--- src/rtl/pc_fetch_unit_pkg.sv ---
// Shared CPU definitions for the fetch stage: FSM encoding and default widths.
package pc_fetch_unit_pkg;

    localparam int unsigned ADDR_W_DEF  = 16;
    localparam int unsigned INSTR_W_DEF = 16;

    localparam logic [15:0] RESET_PC_DEF = 16'h0000;

    typedef enum logic [1:0] {
        ST_IDLE   = 2'd0,
        ST_REQ    = 2'd1,
        ST_HOLD   = 2'd2,
        ST_SQUASH = 2'd3
    } fetch_state_t;

endpackage : pc_fetch_unit_pkg

--- src/rtl/pc_fetch_unit_mux2to1.sv ---
// Single-bit 2:1 selector; one instance per next-PC bit.
module mux2to1 (
    input  logic hyrja0,
    input  logic hyrja1,
    input  logic selektori,
    output logic dalja
);

    assign dalja = selektori ? hyrja1 : hyrja0;

endmodule : mux2to1

--- src/rtl/pc_fetch_unit.sv ---
// PC and instruction-fetch stage: one outstanding imem request, one-entry
// instruction buffer toward decode, redirect squashes in-flight work.
module pc_fetch_unit
    import pc_fetch_unit_pkg::*;
#(
    parameter int unsigned       ADDR_W   = ADDR_W_DEF,
    parameter int unsigned       INSTR_W  = INSTR_W_DEF,
    parameter logic [ADDR_W-1:0] RESET_PC = ADDR_W'(RESET_PC_DEF),
    parameter int unsigned       PC_STEP  = 1
) (
    input  logic               clk,
    input  logic               reset,
    input  logic               redirect,
    input  logic [ADDR_W-1:0]  redirect_addr,
    input  logic               halt,
    output logic               imem_req,
    output logic [ADDR_W-1:0]  imem_addr,
    input  logic               imem_ack,
    input  logic [INSTR_W-1:0] imem_rdata,
    output logic               instr_valid,
    output logic [INSTR_W-1:0] instr,
    output logic [ADDR_W-1:0]  instr_pc,
    input  logic               instr_ready
);

    fetch_state_t      state;
    fetch_state_t      state_next;
    logic [ADDR_W-1:0] pc;
    logic [ADDR_W-1:0] pc_inc;
    logic [ADDR_W-1:0] next_pc;
    logic [ADDR_W-1:0] squash_addr;
    logic              accept_c;
    logic              pc_load_c;
    fetch_state_t      resume_c;

    assign pc_inc    = pc + ADDR_W'(PC_STEP);
    assign accept_c  = (state == ST_REQ) && imem_ack && !redirect;
    assign pc_load_c = redirect || accept_c;
    assign resume_c  = halt ? ST_IDLE : ST_REQ;

    // Next-PC select: sequential increment vs branch target
    for (genvar i = 0; i < int'(ADDR_W); i++) begin : g_next_pc
        mux2to1 u_mux (
            .hyrja0    (pc_inc[i]),
            .hyrja1    (redirect_addr[i]),
            .selektori (redirect),
            .dalja     (next_pc[i])
        );
    end

    always_ff @(posedge clk or posedge reset) begin
        if (reset) begin
            state <= ST_IDLE;
        end else begin
            state <= state_next;
        end
    end

    // Redirect wins in every state; SQUASH waits out the abandoned request
    always_comb begin
        state_next = state;
        case (state)
            ST_IDLE: begin
                state_next = resume_c;
            end
            ST_REQ: begin
                if (redirect && !imem_ack) begin
                    state_next = ST_SQUASH;
                end else if (redirect) begin
                    state_next = resume_c;
                end else if (imem_ack) begin
                    state_next = ST_HOLD;
                end
            end
            ST_HOLD: begin
                if (redirect || instr_ready) begin
                    state_next = resume_c;
                end
            end
            ST_SQUASH: begin
                if (!redirect && imem_ack) begin
                    state_next = resume_c;
                end
            end
            default: begin
                state_next = ST_IDLE;
            end
        endcase
    end

    always_comb begin
        imem_req    = 1'b0;
        instr_valid = 1'b0;
        imem_addr   = pc;
        case (state)
            ST_REQ: begin
                imem_req = 1'b1;
            end
            ST_HOLD: begin
                instr_valid = 1'b1;
            end
            ST_SQUASH: begin
                imem_req  = 1'b1;
                imem_addr = squash_addr;
            end
            default: begin
                imem_req = 1'b0;
            end
        endcase
    end

    // PC, frozen request address and instruction buffer
    always_ff @(posedge clk or posedge reset) begin
        if (reset) begin
            pc          <= RESET_PC;
            squash_addr <= RESET_PC;
            instr       <= '0;
            instr_pc    <= '0;
        end else begin
            if (pc_load_c) begin
                pc <= next_pc;
            end
            if ((state == ST_REQ) && redirect && !imem_ack) begin
                squash_addr <= pc;
            end
            if (accept_c) begin
                instr    <= imem_rdata;
                instr_pc <= pc;
            end
        end
    end

endmodule : pc_fetch_unit
--- config.mk ---
export PLATFORM = asap7
export DESIGN_NAME = pc_fetch_unit
export DESIGN_NICKNAME = d
export VERILOG_FILES = /design/src/rtl/pc_fetch_unit_pkg.sv /design/src/rtl/pc_fetch_unit_mux2to1.sv /design/src/rtl/pc_fetch_unit.sv
export SDC_FILE = /design/constraint.sdc
export NUM_CORES = 1
export LEC_CHECK = 0
export BUFFER_PORTS_ARGS = -buffer_cell BUFx2_ASAP7_75t_R
export CORE_MARGIN = 0.5
export CORE_UTILIZATION = 35
export CORNER = BC
export CTS_CLUSTER_SIZE = 30
export DETAILED_ROUTE_END_ITERATION = 10
export GPL_TIMING_DRIVEN = 0
export SLEW_MARGIN = 20
export SYNTH_ARGS = -nofsm -noshare
export SYNTH_HDL_FRONTEND = slang
export SYNTH_HIERARCHICAL = 1
export SYNTH_MINIMUM_KEEP_SIZE = 0
export SYNTH_SLANG_ARGS = --single-unit
--- constraint.sdc ---
# times in ps, capacitances in fF
create_clock -name clk -period 228 [get_ports clk]
set_clock_uncertainty 10 [all_clocks]
set_input_delay 45.6 -clock clk [delete_from_list [all_inputs] [get_ports clk]]
set_output_delay 45.6 -clock clk [all_outputs]
set_load 2 [all_outputs]
==> metrics.md, run 1 <==
| Metric | Value |
|---|---|
| Status | complete, but fails checks |
| Violated checks | negative setup slack |
| Ports | 88 |
| DR iter-0 viols | 59 |
| DRC viols | 0 |
| Final setup margin | -1.435 ps |
| Top post-synthesis cells by area | DFFASRHQNx1 (46%), AOI21x1 (6.8%), OA21x2 (5.9%), AND2x2 (5.9%), AND2x4 (4.2%) |
| Worst-Margin Slew | 109.2 ps |
| Reg2reg path depth | 7 |
| Slew Limit Fails | 0 |
| Netlist cell types | 28 |
| Vias per inst | just under 6 |
| Overall Global Routing Usage | 0.08118 |
| Final min period | 229.4 ps |
| Dpl cell area | 67.53 um^2 |
| Fin Setup TNS | -8.022 ps |
| CTS tree | done |
| Hold Crit Endpoint | state[1]$_DFFE_PP0P_ |
| Vias | around 4000 |
| Area share of the largest cell type after synthesis | 0.4551 |
| Cells along the critical path | BUFx6f, NOR2x2, BUFx4f, AND2x2, AOI21x1, BUFx3 |
| Leak | 40.52 nW |
| Overall power | ~2.1 mW |
| Most frequent cells in the layout | BUFx2 (89), DFFASRHQNx1 (66), TIEHIx1 (66) |
| Area of the die | 183.1 um^2 |
| Worst vdd ir | 4.773 mV |
| Most common cell after layout, fill and taps aside | BUFx2 |
| Drt first pass iters | 2 |
| Fin. Hold Viols | 0 |
| Post-route ant nets | 0 |
| Pwr/cell area | 29310 nW/um^2 |
| Post-Syn Area | about 55 um^2 |
| CP startpoint kind | register |
| Clk slew on worst S/H paths | roughly 17 ps |
| RR Endpoint | pc[15]$_DFFE_PP0P_ |
| Final WL | 1.143 mm |
| Initial Util | 0.3549 |
| Final Cycle Share | 1.006 |
| Chip height | 13.53 um |
| Die width | 13.53 um |
| CTS Sinks | 66 |
| Worst Path Required | 172 ps |
| Sequential-to-total area share from yosys stat | 0.4551 |
| Diode count | 0 |
| # H-tree levels | 3 |
| CP max FO | 6 |
| Headroom to the max-slew limit | 0.6588 |
| Delay-heaviest family, CP | buffers and inverters |
| CP Data Arrival Time | 174 ps |
| Max-cap violation count | 0 |
| Syn_area_per_cell | 0.1403 um^2 |
| Area delta synth->final | 31.77% |
| Hold WC Path Type | primary input to register |
| Hold Startpoint | instr_ready |
| Ys Warns | 48 |
| WL per Instance | 1.693 um |
| Crit-path max cell delay | 44 ps |
| Reg2Reg Setup Slack | -1 ps |
| Placer Congestion | 0.5510 |
| Rows | 46 |
| FMAX | 4359 MHz |
| CTS buffer count | 9 |
| Syn Inst Count | 392 |
| Overflow after GRT | 0 |
| First-pass GRT wire length | 1.833 mm |
| Design Area, Final | 72.45 um^2 |
| Layout Nets | 616 |
| Cell taking the most area after synthesis | DFFASRHQNx1 |
| Crit end category | output pin |
| Type of the worst setup path | register to output pin |
| Layout cell share with drive strength beyond 1 | 0.5077 |
| Worst-Skew Late Latency | 47 ps |
| Crit path buffers/inverters | 3 |
| RSZ-0062 raised after global routing | yes |
| Vias in the first global route | 3905 |
| Buffers on Ports | 87 |
| Hold Path Stages | 3 |
| Worst r2r src | pc[7]$_DFFE_PP0P_ |
| Pin count of the biggest net entering global routing | 40 |
| DP HPWL | 800.6 um |
| CORE AREA | 154.9 um^2 |
| CTS Root Cell | BUFx4 |
| Slowest CP cell | DFFASRHQNx1 |
| Longest Clk Path Bufs | 2 |
| Setup Viol. Count Final | 13 |
| Yosys reg bits | 66 |
| Setup Slack @ Placement | -50.77 ps |
## state kept, by name, indices dropped and copies added, names as in the netlist
register	count
squash_addr	16
state	2
instr_pc	16
instr	16
pc	16
## timing repair
| action | 4_1_cts | 5_1_grt |
|---|---|---|
| hold buffers | 2 | 0 |
| hold endpoints to repair | 3 | 0 |
| cloned | 1 | 0 |
| setup buffers | 13 | 10 |
| resized for setup | 42 | 5 |
| pin swaps | 7 | 5 |
| setup endpoints to repair | 24 | 27 |
## synthesized netlist by cell type (all sizes together)
master and count:
AOI21 32, AND2 53, OR5 1, AOI22 1
DFFASRHQN 66, XOR2 11, OR2 19, AO31 1
NOR2 18, AND4 2, INV 53, OR4 5
OA21 32, OAI21 4, TIEHI 1, NAND2 16
BUF 32, OR3 7, AO21 35, AO22 3
## per-layer routing
layer	up-vias	track usage	wire length (um)
M1	1536	-	-
M5	0	0.03135	47
M3	213	0.1532	538
M7	-	0	0
M4	67	0.02254	84
M2	2199	0.1916	473
M6	0	0	0
## cells by family after synthesis
group | share of synthesized area
and+or+nand+nor | 0.2124
buffers and inverters | 0.08990
DFF | 0.4551
AOI/OAI and AO/OA | 0.2098
other | 0.0007955
xor gates and xnor gates | 0.03209
## how the worst max path moves through the flow
stage,startpoint,endpoint,slack [ps],depth (start not counted)
2_1_floorplan,pc[0]$_DFFE_PP0P_,pc[15]$_DFFE_PP0P_,-4,7
3_3_place_gp,redirect,instr_pc[2]$_DFFE_PP0P_,-52,6
3_5_place_dp,redirect,instr_pc[2]$_DFFE_PP0P_,-51,6
4_1_cts,state[0]$_DFFE_PP0P_,imem_addr[15],-3,6
5_1_grt,state[0]$_DFFE_PP0P_,imem_addr[14],-11,6
6_report,state[0]$_DFFE_PP0P_,imem_addr[15],-1,6
## per-stage QoR
step / hold slack [ps] / utilization / std cells
6_report: 7.535 / 0.4676 / 675
5_1_grt: 4.032 / 0.4676 / 675
4_1_cts: 5.713 / 0.4646 / 669
3_5_place_dp: 28.96 / 0.4359 / 638
3_3_place_gp: 28.57 / 0.4317 / 636
2_1_floorplan: 27.51 / - / 457
## power breakdown
part	switching [mW]	leakage, nW	internal, mW
Clock	0.177	1.45	0.166
Combinational	0.464	31.2	0.526
Sequential	0.0870	7.89	0.702
## tightest hold or removal path, stage by stage
cell	delay, ps
BUFx2	10
NOR2x1	6
AO22x1	15
## layout make-up
type	count	area (um^2)
plain buffers	27	2.581
clock buffers	11	1.385
tie cells	66	2.887
clock inverters	5	0.4228
well taps	92	2.683
fillers	863	82.48
multi-input cells	240	25.21
repair buffers	115	9.885
inverters	53	2.377
flip-flops and latches	66	25.02
No activity file was read; power rests on OpenSTA's default activity.
==> run 2, diff against run 1 <==
--- a/config.mk
+++ b/config.mk
@@ -7,11 +7,12 @@
 export LEC_CHECK = 0
 export BUFFER_PORTS_ARGS = -buffer_cell BUFx2_ASAP7_75t_R
 export CORE_MARGIN = 0.5
-export CORE_UTILIZATION = 35
+export CORE_UTILIZATION = 51
 export CORNER = BC
 export CTS_CLUSTER_SIZE = 30
 export DETAILED_ROUTE_END_ITERATION = 10
 export GPL_TIMING_DRIVEN = 0
+export PLACE_DENSITY = 0.79
 export SLEW_MARGIN = 20
 export SYNTH_ARGS = -nofsm -noshare
 export SYNTH_HDL_FRONTEND = slang
==> metrics.md, run 2 (synthesized netlist as in run 1, its figures left out) <==
| Metric | Value |
|---|---|
| Status | complete, but fails checks |
| Violated checks | negative setup slack |
| CP dominant cell by count | BUFx6f |
| Final Cycle Share | 1.016 |
| Fin Setup TNS | -42.56 ps |
| CP Data Arrival Time | 176 ps |
| First-pass GRT wire length | 1.629 mm |
| Cells along the critical path | BUFx6f, NOR2x2, BUFx6f, AND2x2, AOI21x1, BUFx3 |
| Rows | 38 |
| WL per Instance | 1.528 um |
| CTS Root Cell | BUFx2 |
| Worst-Margin Slew | between 100 and 150 ps |
| Slew Limit Fails | 0 |
| Leak | 39.49 nW |
| Design Area, Final | just over 70 um^2 |
| Dpl cell area | ~67 um^2 |
| Clk slew on worst S/H paths | 24 ps |
| Pin count of the biggest net entering global routing | 40 |
| CP startpoint kind | register |
| Headroom to the max-slew limit | 0.6405 |
| Reg2Reg Setup Slack | 1 ps |
| Worst-Skew Late Latency | 45 ps |
| Area of the die | 129.6 um^2 |
| FMAX | 4318 MHz |
| Drt first pass iters | 2 |
| Initial Util | 0.5196 |
| Chip height | 11.38 um |
| Routed length on M4 | 88 um |
| Setup Viol. Count Final | 16 |
| CP max FO | 6 |
| Pwr/cell area | ~29000 nW/um^2 |
| Layout cell share with drive strength beyond 1 | 0.5043 |
| Critical path launch point | state[1]$_DFFE_PP0P_ |
| # H-tree levels | 3 |
| Diode count | 0 |
| M3 WL | 504 um |
| DR iter-0 viols | 54 |
| Final setup margin | -3.604 ps |
| Placer Congestion | 0.5688 |
| Type of the worst setup path | register to output pin |
| RSZ-0062 raised after global routing | yes |
| M2 wire length | around 360 um |
| RR Endpoint | pc[15]$_DFFE_PP0P_ |
| Die width | 11.38 um |
| Post-route ant nets | 0 |
| CORE AREA | 105.8 um^2 |
| Fin. Hold Viols | 0 |
| Reg2reg path depth | 7 |
| CTS Sinks | 66 |
| Max-cap violation count | 0 |
| Inst Count DP | 621 |
| Ports | 88 |
| Buffers on Ports | 87 |
| Hold WC Path Type | primary input to register |
| DP HPWL | 749.5 um |
| Worst vdd ir | roughly 9.9 mV |
| Final min period | 231.6 ps |
| Crit-path max cell delay | between 40 and 50 ps |
| Overall Global Routing Usage | 0.1013 |
| Crit end category | output pin |
| Setup crit end | imem_addr[15] |
| Vias in the first global route | ~3700 |
| Overall power | 2.068 mW |
| Area delta synth->final | 29.52% |
| Worst r2r src | pc[2]$_DFFE_PP0P_ |
| CTS tree | done |
| Longest Clk Path Bufs | 2 |
| CTS buffer count | 9 |
| Final WL | between 1 and 1.5 mm |
| Vias per inst | ~6 |
| DRC viols | 0 |
| Overflow after GRT | 0 |
| Most frequent cells in the layout | BUFx2 (101), DFFASRHQNx1 (66), TIEHIx1 (66) |
| Slowest CP cell | DFFASRHQNx1 |
| Vias | 3911 |
| Layout Nets | ~610 |
| Hold Startpoint | halt |
| Most common cell after layout, fill and taps aside | BUFx2 |
| Hold Path Stages | 3 |
| Layout Cells excl Fill | 655 |
| Worst Path Required | 172 ps |
run 2: per-stage QoR:
step | util | hold WS (ps) | worst slack (ps)
final | 0.6729 | 6.131 | -3.604
after global routing | 0.6729 | 1.696 | -12.04
after global placement | 0.6276 | 28.35 | -41.14
after detailed placement | 0.6308 | 28.86 | -44.10
after CTS | 0.6620 | 4.752 | -4.711
after floorplan | - | 27.51 | -4.016
run 2: worst min-delay path by stage:
stage / end / slack, ps
final: state[0]$_DFFE_PP0P_ / 6
after global routing: state[0]$_DFFE_PP0P_ / 2
after CTS: state[0]$_DFFE_PP0P_ / 5
after detailed placement: squash_addr[11]$_DFFE_PP0P_ / 29
after global placement: squash_addr[4]$_DFFE_PP0P_ / 28
after floorplan: squash_addr[0]$_DFFE_PP0P_ / 28
run 2: worst max-delay path: cells and delay by family, from the launching register on:
kind	cells	cell delay (ps)
buf+inv	3	49
flops	1	47
simple gates	2	27
compound gates	1	6
run 2: final cells by class:
cell class              count  area [um^2]
fillers                   597        34.61
multi-input cells         240        25.59
flip-flops and latches     66        25.02
repair buffers            109        8.967
tie cells                  66        2.887
plain buffers              29        2.624
inverters                  53        2.377
well taps                  76        2.216
clock buffers              15        1.458
clock inverters             1      0.07290
run 2: per-layer routing:
| metal | vias to the layer above | track usage |
|---|---|---|
| M1 | 1528 | - |
| M6 | 0 | 0 |
| M7 | - | 0 |
| M2 | 2087 | 0.2325 |
| M5 | 2 | 0.03799 |
| M3 | 221 | 0.1996 |
| M4 | 73 | 0.02943 |
run 2: where the power goes:
group          total, mW  switching [mW]  internal (mW)
sequential         0.792          0.0912          0.701
combinational      0.987           0.463          0.525
clock              0.289           0.149          0.140
run 2: what timing repair did:
item / CTS / global route
hold endpoints to repair: 1 / 0
resized for setup: 31 / 20
setup buffers: 10 / 8
endpoints found under the setup margin: 20 / 41
hold buffers: 1 / 0
pin swaps: 8 / 7
cloned: 1 / 1
